[src/rtl/hazard_detection_unit.sv]
// Stall/flush controller for the 5-stage pipeline: load-use stall, branch flush,
// data-memory freeze with watchdog. Optional stall counter enabled by STALL_CNT_EN.
module hazard_detection_unit #(
  parameter int unsigned register_addr = 5,
  parameter int unsigned mem_timeout   = 16
) (
  input  logic                     clk,
  input  logic                     rst,
  input  logic                     mem_r_pip,
  input  logic [register_addr-1:0] wb_addr_pip,
  input  logic [register_addr-1:0] rs_id,
  input  logic [register_addr-1:0] rt_id,
  input  logic                     rt_used_id,
  input  logic                     branch_taken,
  input  logic                     dmem_req,
  input  logic                     dmem_ack,
  output logic                     pc_write,
  output logic                     ifid_write,
  output logic                     idex_bubble,
  output logic                     ifid_flush,
  output logic                     pipe_freeze,
  output logic                     mem_err,
  output logic [15:0]              stall_cnt
);

  localparam int unsigned WD_W  = 16;
  localparam int unsigned CNT_W = 16;

  typedef enum logic {RUN, MEM_WAIT} state_t;

  state_t          state, state_nxt;
  logic [WD_W-1:0] wd, wd_nxt;
  logic            mem_err_q, mem_err_nxt;
  logic            lu, mp, timeout;

  // Hazard conditions
  always_comb begin
    lu = mem_r_pip && (wb_addr_pip != '0) &&
         ((wb_addr_pip == rs_id) || (rt_used_id && (wb_addr_pip == rt_id)));
    timeout = (state == MEM_WAIT) && !dmem_ack && (wd == WD_W'(mem_timeout - 1));
    // the watchdog expiry cycle releases the freeze
    mp = ((state == RUN) && dmem_req && !dmem_ack) ||
         ((state == MEM_WAIT) && !dmem_ack && !timeout);
  end

  // Next state and prioritised control outputs
  always_comb begin
    state_nxt   = state;
    wd_nxt      = wd;
    mem_err_nxt = mem_err_q;
    pc_write    = 1'b1;
    ifid_write  = 1'b1;
    idex_bubble = 1'b0;
    ifid_flush  = 1'b0;
    pipe_freeze = 1'b0;
    mem_err     = mem_err_q && !rst;

    case (state)
      RUN: begin
        if (dmem_req && !dmem_ack) begin
          state_nxt = MEM_WAIT;
          wd_nxt    = '0;
        end
      end
      MEM_WAIT: begin
        if (dmem_ack) begin
          state_nxt = RUN;
        end else if (timeout) begin
          state_nxt   = RUN;
          mem_err_nxt = 1'b1;
        end else begin
          wd_nxt = wd + WD_W'(1);
        end
      end
      default: state_nxt = RUN;
    endcase

    if (rst) begin
      pc_write   = 1'b1;
      ifid_write = 1'b1;
    end else if (mp) begin
      pipe_freeze = 1'b1;
      pc_write    = 1'b0;
      ifid_write  = 1'b0;
    end else if (branch_taken) begin
      ifid_flush  = 1'b1;
      idex_bubble = 1'b1;
    end else if (lu) begin
      pc_write    = 1'b0;
      ifid_write  = 1'b0;
      idex_bubble = 1'b1;
    end
  end

  always_ff @(posedge clk) begin
    if (rst) begin
      state     <= RUN;
      wd        <= '0;
      mem_err_q <= 1'b0;
    end else begin
      state     <= state_nxt;
      wd        <= wd_nxt;
      mem_err_q <= mem_err_nxt;
    end
  end

`ifdef STALL_CNT_EN
  logic [CNT_W-1:0] cnt_q;

  // Saturating count of cycles with the PC held
  always_ff @(posedge clk) begin
    if (rst) begin
      cnt_q <= '0;
    end else if (!pc_write && (cnt_q != '1)) begin
      cnt_q <= cnt_q + CNT_W'(1);
    end
  end

  assign stall_cnt = rst ? '0 : cnt_q;
`else
  assign stall_cnt = '0;
`endif

endmodule
[config.mk]
export PLATFORM = ihp-sg13g2
export DESIGN_NAME = hazard_detection_unit
export DESIGN_NICKNAME = d
export VERILOG_FILES = /design/src/rtl/hazard_detection_unit.sv
export SDC_FILE = /design/constraint.sdc
export NUM_CORES = 1
export LEC_CHECK = 0
export BUFFER_PORTS_ARGS = -buffer_cell sg13g2_buf_2
export CAP_MARGIN = 10
export CORE_MARGIN = 20
export CORE_UTILIZATION = 57
export DETAILED_ROUTE_END_ITERATION = 12
export PLACE_DENSITY_LB_ADDON = 0.3
export SYNTH_ARGS = -nofsm -noshare
export SYNTH_HDL_FRONTEND = slang
export SYNTH_SLANG_ARGS = --single-unit
[constraint.sdc]
create_clock -name clk -period 2.9 [get_ports clk]
set_input_delay 0.435 -clock clk [delete_from_list [all_inputs] [get_ports clk]]
set_output_delay 0.435 -clock clk [all_outputs]
set_load 0.005 [all_outputs]
==> results.yml, run 1 <==
clocking:
  cts_buffers: 5
  cts_setup_buffers: 0
  cts_tree: "built"
  ctsHoldBuffers: 0
  clock_path_buffers: 2
  clk_pin_slew_worst_paths_ns: 0.06
  cts_sinks: 18
  root_buffer: "buf_2"
  clk_latency_ns: 0.19
  cts.htree.levels: 2
  cts_resized: 0
setup_path:
  required_ns: 2.47
  reg2reg_from: "wd[0]$_SDFFE_PP0P_"
  arrival_ns: 1.44
  crit_fanout: 8
  reg2reg_depth: 6
  critPathKind: "flop to primary output"
  critPathCaptureType: "primary output"
  worst_r2r_endpoint: "wd[12]$_SDFFE_PP0P_"
  cp-start-kind: "flop"
  r2r_slack_ns: 1.33
  crit_end: "ifid_flush"
  worstSetupStartpoint: "wd[0]$_SDFFE_PP0P_"
timing:
  fin_ws_ns: 1.025
  setup_tns_ns: 0
  timing.fmax_mhz: 533.3
  setup_viol_count_final: 0
  hold_viol_final: 0
  drv_fanout: 0
  slew_viol_final: 0
  tightestPinTransition_ns: 0.4709
  period_minus_slack_ns: 1.875
  rsz0062_at_grt: "false"
  relSlewSlack_pct: 81.22
  fin_crit_sh_pct: 64.65
  clock_skew_ns: 0.007511
floorplan:
  taps: 0
  coreArea_mm2: 0.003832
  die_w_um: 103.8
  io_pins: 44
  rows: 16
  die-area_mm2: 0.01078
  initial_utilization_pct: 60.56
  dieHeight_um: 103.8
drt:
  wl_per_cell_um: 22.05
  route.vias.total: 1190
  wirelength_um: 4697
  drtIter0Drc: 115
  drc: 0
  drt_first_pass_iters: 4
  ant_nets: 0
  avgViaCountPerCell: 5.587
grt:
  grt_max_degree: 9
  grt_pass1_vias: 1211
  overflow: 0
  grt_pass1_wl_um: 7639
  gr-usage-all-layers_pct: 6.584
  antenna_found_initial: 0
synth:
  synth_top_cell_by_area: "dfrbpq_1"
  synth-seq-area-share_pct: 38.00
  syn_avg_cell_area_um2: 13.98
  syn-cell-area_mm2: 0.002321
  postSynthCellCount: 166
  synth_area_leaders: "dfrbpq_1 (38%), xor2_1 (7.5%), buf_1 (5.9%)"
  yosys_warnings: 1
  synth-main-ff-cell: "dfrbpq_1"
  synth-seq-cells: 18
  ys_types: 29
  synth_top_area_share_pct: 38.00
  yosysMostFrequentCell: "buf_1"
  synth_common_cells: "buf_1 (19), dfrbpq_1 (18), o21ai_1 (13), a21oi_1 (12), xor2_1 (12)"
placed_design:
  port_buffers: 27
  dp_hpwl_um: 3917
  gp_congestion: 0.6039
  place_ws_ns: 1.103
finish:
  fill_cells: 203
  syn2layout_area_growth_pct: 16.18
  final_core_util_pct: 70.36
  drive_above_1_share_pct: 15.49
  antenna-diode-count: 0
  multi_input_area_mm2: 0.001212
  regArea_um2: 881.8
  nets: 235
outcome:
  status: "complete, no violations"
hold_path:
  hold_path_class: "flop to flop"
run:
  max-cap-violations: 0
power:
  p_per_area_mw_per_mm2: 175.6
  ir_worst_vdd_mv: 1.475
  finalPower_mw: 0.4736
  power.leakage_nw: 80.00
## report_power, final
group	switching [mW]	internal (mW)	total, mW
Clock	0.0565	0.0364	0.0929
Combinational	0.0250	0.0200	0.0451
Sequential	0.000917	0.335	0.336
Total	0.0824	0.391	0.474
## cells by family after synthesis
| family | count (synthesis) | synth area share, % |
|---|---|---|
| and+or+nand+nor | 69 | 28.15 |
| other | 2 | 0.6255 |
| DFF | 18 | 38.00 |
| xor gates and xnor gates | 13 | 8.131 |
| AOI/OAI and AO/OA | 35 | 15.17 |
| buffers and inverters | 28 | 9.148 |
| muxes | 1 | 0.7819 |
## sequential cells by signal, indices dropped and copies added (netlist names)
| signal | count |
|---|---|
| mem_err_q | 1 |
| state | 1 |
| wd | 16 |
## metrics by stage
step           cell area (µm²)  hold WS (ns)  cells
3_3_place_gp              2640        0.2743    206
3_5_place_dp              2640        0.3115    206
2_1_floorplan             2553        0.2596    198
6_report                  2696        0.3226    213
4_1_cts                   2696        0.3286    213
5_1_grt                   2696        0.3480    213
## per-layer routing
| layer | GRT usage (%) | vias up | routed length [µm] |
|---|---|---|---|
| Metal1 | - | 633 | - |
| Metal2 | 18.26 | 530 | 2633 |
| Metal3 | 9.291 | 27 | 1946 |
| Metal4 | 0 | 0 | 116 |
| Metal5 | 0 | - | 0 |
## layout make-up
type,instances,share of cell area (%)
tie cells,34,9.152
flip-flops and latches,18,32.71
inverters,6,1.211
repair buffers,30,9.892
multi-input cells,118,44.95
clock buffers,5,1.682
clock inverters,2,0.4038
## cells in the final DEF, fill, tap and decap left out, drive strengths merged
cell type / n
a21o: 9
nand3: 9
nand4: 5
xnor2: 1
a22oi: 1
nand2: 9
inv: 8
xor2: 12
or4: 1
or3: 1
or2: 1
mux2: 1
and2: 7
tielo: 16
nand2b: 8
and3: 1
and4: 3
a21oi: 12
nor4: 7
buf: 35
o21ai: 13
nor2: 10
dfrbpq: 18
nor3: 5
tiehi: 18
nor2b: 2
## critical path: stages (launching register included)
cell and delay, ns:
dfrbpq_1 0.28, and4_1 0.25, nand4_1 0.18, o21ai_1 0.31, and2_1 0.15, buf_2 0.08
## how the worst min path moves through the flow
stage / start / end / slack, ns / cells after the start
floorplan: mem_err_q$_SDFFE_PP0P_ / mem_err_q$_SDFFE_PP0P_ / 0.26 / 2
global placement: mem_err_q$_SDFFE_PP0P_ / mem_err_q$_SDFFE_PP0P_ / 0.27 / 2
detailed placement: mem_err_q$_SDFFE_PP0P_ / mem_err_q$_SDFFE_PP0P_ / 0.31 / 2
CTS: mem_err_q$_SDFFE_PP0P_ / mem_err_q$_SDFFE_PP0P_ / 0.33 / 2
global route: mem_err_q$_SDFFE_PP0P_ / mem_err_q$_SDFFE_PP0P_ / 0.35 / 2
finish: mem_err_q$_SDFFE_PP0P_ / mem_err_q$_SDFFE_PP0P_ / 0.32 / 2
Power figures use the tool's default switching activity.
==> inputs of run 2 (changes only) <==
--- a/config.mk
+++ b/config.mk
@@ -8,7 +8,7 @@
 export BUFFER_PORTS_ARGS = -buffer_cell sg13g2_buf_2
 export CAP_MARGIN = 10
 export CORE_MARGIN = 20
-export CORE_UTILIZATION = 57
+export CORE_UTILIZATION = 47
 export DETAILED_ROUTE_END_ITERATION = 12
 export PLACE_DENSITY_LB_ADDON = 0.3
 export SYNTH_ARGS = -nofsm -noshare
==> constraint.sdc (replaced) <==
create_clock -name clk -period 1.7 [get_ports clk]
set_input_delay 0.255 -clock clk [delete_from_list [all_inputs] [get_ports clk]]
set_output_delay 0.255 -clock clk [all_outputs]
set_load 0.005 [all_outputs]
==> run 2 against run 1 <==
Against the previous run: first-iteration DRC count rose by 13%; register-to-register slack got worse by 1.1 ns; design area rose by 2.4%; die area rose by 13%; largest cell class unchanged; largest power group unchanged.
==> results.yml, run 2 (synthesis gave the netlist of run 1 again) <==
outcome:
  status: "complete, no violations"
clocking:
  clk_latency_ns: 0.19
  ctsHoldBuffers: 0
  clock_path_buffers: 2
  cts_tree: "built"
  cts_sinks: 18
  cts.htree.levels: 2
  root_buffer: "buf_4"
  clk_pin_slew_worst_paths_ns: 0.04
  cts_buffers: 5
finish:
  drive_above_1_share_pct: 16.28
  syn2layout_area_growth_pct: 18.92
  final_cell_mix: "buf_2 (27), dfrbpq_1 (18), tiehi (18)"
  mostFrequentLayoutCell: "buf_2"
  nets: 237
  final_core_util_pct: 61.28
  final_area_mm2: 0.002760
  reg_top3: "wd x16, mem_err_q x1, state x1"
  registers.top_by_ff_count: "wd"
  fill_cells: 228
  largest_register_ffs: 16
  antenna-diode-count: 0
drt:
  route.vias.total: 1212
  wl_metal4_um: 200
  drtIter0Drc: 130
  wirelength_um: 4774
  wl_metal3_um: 2374
  drc: 0
  wl_per_cell_um: 22.20
  ant_nets: 0
  wirelength_metal2_um: 2197
  drt_first_pass_iters: 4
  avgViaCountPerCell: 5.637
power:
  ir_worst_vdd_mv: 9.457
  p_per_area_mw_per_mm2: 314.0
  power.leakage_nw: 123.3
setup_path:
  critPathCaptureType: "primary output"
  arrival_ns: 1.31
  worstSetupStartpoint: "wd[0]$_SDFFE_PP0P_"
  required_ns: 1.44
  critPathKind: "flop to primary output"
  cp-start-kind: "flop"
  crit_fanout: 8
  reg2reg_from: "wd[0]$_SDFFE_PP0P_"
  r2r_slack_ns: 0.25
floorplan:
  taps: 0
  io_pins: 44
  dieHeight_um: 110.3
  die_w_um: 110.3
  rows: 17
  coreArea_mm2: 0.004503
  initial_utilization_pct: 51.53
  die-area_mm2: 0.01216
grt:
  grt_pass1_wl_um: 7394
  gr-usage-all-layers_pct: 5.640
  overflow: 0
  grt_max_degree: 9
  antenna_found_initial: 0
  grt_pass1_vias: 1210
timing:
  setup_viol_count_final: 0
  timing.fmax_mhz: 637.9
  rsz0062_at_grt: "false"
  tightestPinTransition_ns: 0.4401
  setup_tns_ns: 0
  fin_ws_ns: 0.1323
  relSlewSlack_pct: 82.45
  slew_viol_final: 0
  period_minus_slack_ns: 1.568
  fin_crit_sh_pct: 92.22
  hold_viol_final: 0
  drv_fanout: 0
  clock_skew_ns: 0.005792
placed_design:
  place_ws_ns: 0.1818
  gp_congestion: 0.5747
  dp_hpwl_um: 3843
  port_buffers: 27
  post_dp_cell_area_mm2: 0.002647
hold_path:
  min_from: "mem_err_q$_SDFFE_PP0P_"
  hold_path_class: "flop to flop"
run:
  max-cap-violations: 0
run 2: cell types whose count changed in the layout (fill, tap and decap cells not counted):
cell    delta
buf_1      +2
buf_2      -5
buf_4      +5
nor4_1     -2
nor4_2     +2
run 2: worst paths after layout:
kind	end	cells past startpoint
setup / recovery	pc_write	6
hold / removal	mem_err_q$_SDFFE_PP0P_	2
hold reg to reg	mem_err_q$_SDFFE_PP0P_	2
setup reg to reg	wd[5]$_SDFFE_PP0P_	7
run 2: what timing repair did:
action | in CTS | in global routing
endpoints found under the hold margin | 0 | 0
setup buffers | 0 | 1
resized for setup | 0 | 2
endpoints found under the setup margin | 0 | 4
run 2: per-stage QoR:
step                      std cells  hold WS, ns  power [mW]
after floorplan                 198       0.2596      0.6313
after global placement          207       0.2978      0.6538
after detailed placement        207       0.2974      0.6566
after CTS                       214       0.3094      0.8695
after global routing            215       0.3272      0.8971
final                           215       0.3115      0.8665
run 2: area by class of cell:
cell class	count	area, µm²	area share, %
clock buffers	5	72.58	2.630
clock inverters	2	10.89	0.3945
inverters	6	32.66	1.183
multi-input cells	118	1234	44.71
flip-flops and latches	18	881.8	31.95
tie cells	34	246.8	8.941
repair buffers	32	281.2	10.19
run 2: critical path, stage by stage (launching register included):
cell and delay (ns):
dfrbpq_1 0.25, and4_1 0.24, and4_1 0.22, a21o_1 0.17
nor2_1 0.06, nor2_1 0.08, buf_2 0.10
run 2: metal layers:
| metal | GRT usage, % | vias to the layer above | share of wire, % |
|---|---|---|---|
| Metal5 | 0 | - | 0.021 |
| Metal1 | - | 636 | - |
| Metal2 | 12.53 | 536 | 46 |
| Metal4 | 0 | 2 | 4.2 |
| Metal3 | 10.27 | 38 | 50 |
run 2: where the power goes:
group | switching, mW | internal, mW
Clock | 0.101 | 0.112
Combinational | 0.0439 | 0.0350
Sequential | 0.00136 | 0.574
==> inputs of run 3 (changes only) <==
--- a/config.mk
+++ b/config.mk
@@ -7,10 +7,13 @@
 export LEC_CHECK = 0
 export BUFFER_PORTS_ARGS = -buffer_cell sg13g2_buf_2
 export CAP_MARGIN = 10
+export CELL_PAD_IN_SITES_DETAIL_PLACEMENT = 0
+export CELL_PAD_IN_SITES_GLOBAL_PLACEMENT = 2
 export CORE_MARGIN = 20
-export CORE_UTILIZATION = 47
+export CORE_UTILIZATION = 29
 export DETAILED_ROUTE_END_ITERATION = 12
 export PLACE_DENSITY_LB_ADDON = 0.3
+export SKIP_LAST_GASP = 1
 export SYNTH_ARGS = -nofsm -noshare
 export SYNTH_HDL_FRONTEND = slang
 export SYNTH_SLANG_ARGS = --single-unit
==> run 3 against run 2 <==
Against the previous run: combinational power down 0.8%; via count is 3.4% lower; power rose by 0.57%; first-iteration DRC count down 84%; highest routed layer is now Metal4; critical path type unchanged; clock skew is 0.0019 ns lower; worst setup slack improved by 0.015 ns.
==> results.yml, run 3 (synthesis gave the netlist of run 1 again) <==
finish:
  drive_above_1_share_pct: 15.98
  nets: 241
  antenna-diode-count: 0
  mostFrequentLayoutCell: "buf_2"
  registers.top_by_ff_count: "wd"
  largest_register_ffs: 16
  final_cell_mix: "buf_2 (27), dfrbpq_1 (18), tiehi (18)"
  reg_top3: "wd x16, mem_err_q x1, state x1"
  syn2layout_area_growth_pct: 19.78
grt:
  antenna_found_initial: 0
  grt_pass1_wl_um: 7848
  grt_max_degree: 9
  grt_pass1_vias: 1248
  overflow: 0
  gr-usage-all-layers_pct: 4.397
setup_path:
  crit_top_cell: "nor2_1"
  critical-path-max-stage-delay_ns: 0.27
  critPathKind: "flop to primary output"
  cp-start-kind: "flop"
  arrival_ns: 1.30
  required_ns: 1.44
  path_buf_inv: 1
  crit_fanout: 8
  reg2reg_depth: 8
  critPathSlowestCell: "dfrbpq_1"
  worst_r2r_endpoint: "wd[5]$_SDFFE_PP0P_"
  cp_num_cells: 6
  crit_chain: "and4_2, and4_1, a21o_1, nor2_1, nor2_1, buf_2"
  critPathCaptureType: "primary output"
  reg2reg_from: "wd[0]$_SDFFE_PP0P_"
  worstSetupStartpoint: "wd[0]$_SDFFE_PP0P_"
  crit_end: "pc_write"
  worst_path_dominant_cell_family: "simple AND/OR/NAND/NOR gates"
  r2r_slack_ns: 0.18
floorplan:
  die-area_mm2: 0.01676
  rows: 22
  taps: 0
  io_pins: 44
  coreArea_mm2: 0.007425
  dieHeight_um: 129.5
  die_w_um: 129.5
  initial_utilization_pct: 31.26
power:
  p_per_area_mw_per_mm2: 313.5
  ir_worst_vdd_mv: 1.321
  power.leakage_nw: 293.0
  finalPower_mw: 0.8714
clocking:
  cts_tree: "built"
  root_buffer: "buf_4"
  clock_path_buffers: 2
  cts.htree.levels: 2
  clk_latency_ns: 0.19
  cts_sinks: 18
  clk_pin_slew_worst_paths_ns: 0.04
  cts_buffers: 5
drt:
  drtIter0Drc: 21
  ant_nets: 0
  wl_per_cell_um: 22.67
  avgViaCountPerCell: 5.347
  drt_first_pass_iters: 4
  drc: 0
  wirelength_um: 4964
  route.vias.total: 1171
timing:
  tightestPinTransition_ns: 0.3802
  relSlewSlack_pct: 84.84
  setup_tns_ns: 0
  setup_viol_count_final: 0
  timing.fmax_mhz: 644.2
  fin_crit_sh_pct: 91.31
  clock_skew_ns: 0.003935
  slew_viol_final: 0
  timing.hold.ws_ns: 0.2870
  rsz0062_at_grt: "false"
  period_minus_slack_ns: 1.552
  drv_fanout: 0
  hold_viol_final: 0
placed_design:
  dp_hpwl_um: 4054
  gp_congestion: 0.5305
  port_buffers: 27
run:
  max-cap-violations: 0
outcome:
  status: "complete, no violations"
hold_path:
  whs_path_depth: 2
  hold_path_class: "flop to flop"
[run 3: metal layers]
layer	global-route usage, %	vias to the layer above	wire length [µm]	part of all wire, %
Metal3	7.118	4	2085	42
Metal2	10.93	521	2862	58
Metal4	0	0	16	0.32
Metal1	-	646	-	-
Metal5	0	-	0	0
[run 3: worst register-to-register path, stage by stage, from the launching register on]
cell and delay [ns]:
dfrbpq_1 0.27, and4_2 0.26, nand4_1 0.14, o21ai_1 0.20, buf_1 0.12, buf_1 0.17
buf_1 0.12, o21ai_1 0.07, o21ai_1 0.05
[run 3: worst min path at each step]
stage                           start                      to  slack, ns
2_1_floorplan  mem_err_q$_SDFFE_PP0P_  mem_err_q$_SDFFE_PP0P_       0.26
6_report       mem_err_q$_SDFFE_PP0P_  mem_err_q$_SDFFE_PP0P_       0.29
4_1_cts        mem_err_q$_SDFFE_PP0P_  mem_err_q$_SDFFE_PP0P_       0.29
5_1_grt        mem_err_q$_SDFFE_PP0P_  mem_err_q$_SDFFE_PP0P_       0.30
3_3_place_gp   mem_err_q$_SDFFE_PP0P_  mem_err_q$_SDFFE_PP0P_       0.29
3_5_place_dp   mem_err_q$_SDFFE_PP0P_  mem_err_q$_SDFFE_PP0P_       0.28
[run 3: final cells by class]
class / instances / area, µm²
Fill cell: 512 / 4645
Multi-Input combinational cell: 118 / 1225
Sequential cell: 18 / 881.8
Timing Repair Buffer: 36 / 310.3
Tie cell: 34 / 246.8
Clock buffer: 5 / 72.58
Inverter: 6 / 32.66
Clock inverter: 2 / 10.89
[run 3: report_power, final]
part | total (mW) | switching [mW] | internal [mW]
clock network | 0.218 | 0.106 | 0.112
logic | 0.0783 | 0.0424 | 0.0359
registers | 0.575 | 0.00159 | 0.574
[run 3: timing repair]
item / in CTS / in global routing
hold buffers: 0 / 0
endpoints found under the setup margin: 0 / 4
resized for setup: 0 / 2
hold endpoints to repair: 0 / 0
setup buffers: 0 / 3
[run 3: stage by stage]
step | cell area (µm²) | cells | worst slack, ns | utilization, %
floorplan | 2553 | 198 | 0.3969 | -
global placement | 2662 | 209 | 0.2270 | 35.85
detailed placement | 2662 | 209 | 0.1760 | 35.85
CTS | 2745 | 216 | 0.06973 | 36.97
global route | 2780 | 219 | 0.01529 | 37.44
finish | 2780 | 219 | 0.1477 | 37.44
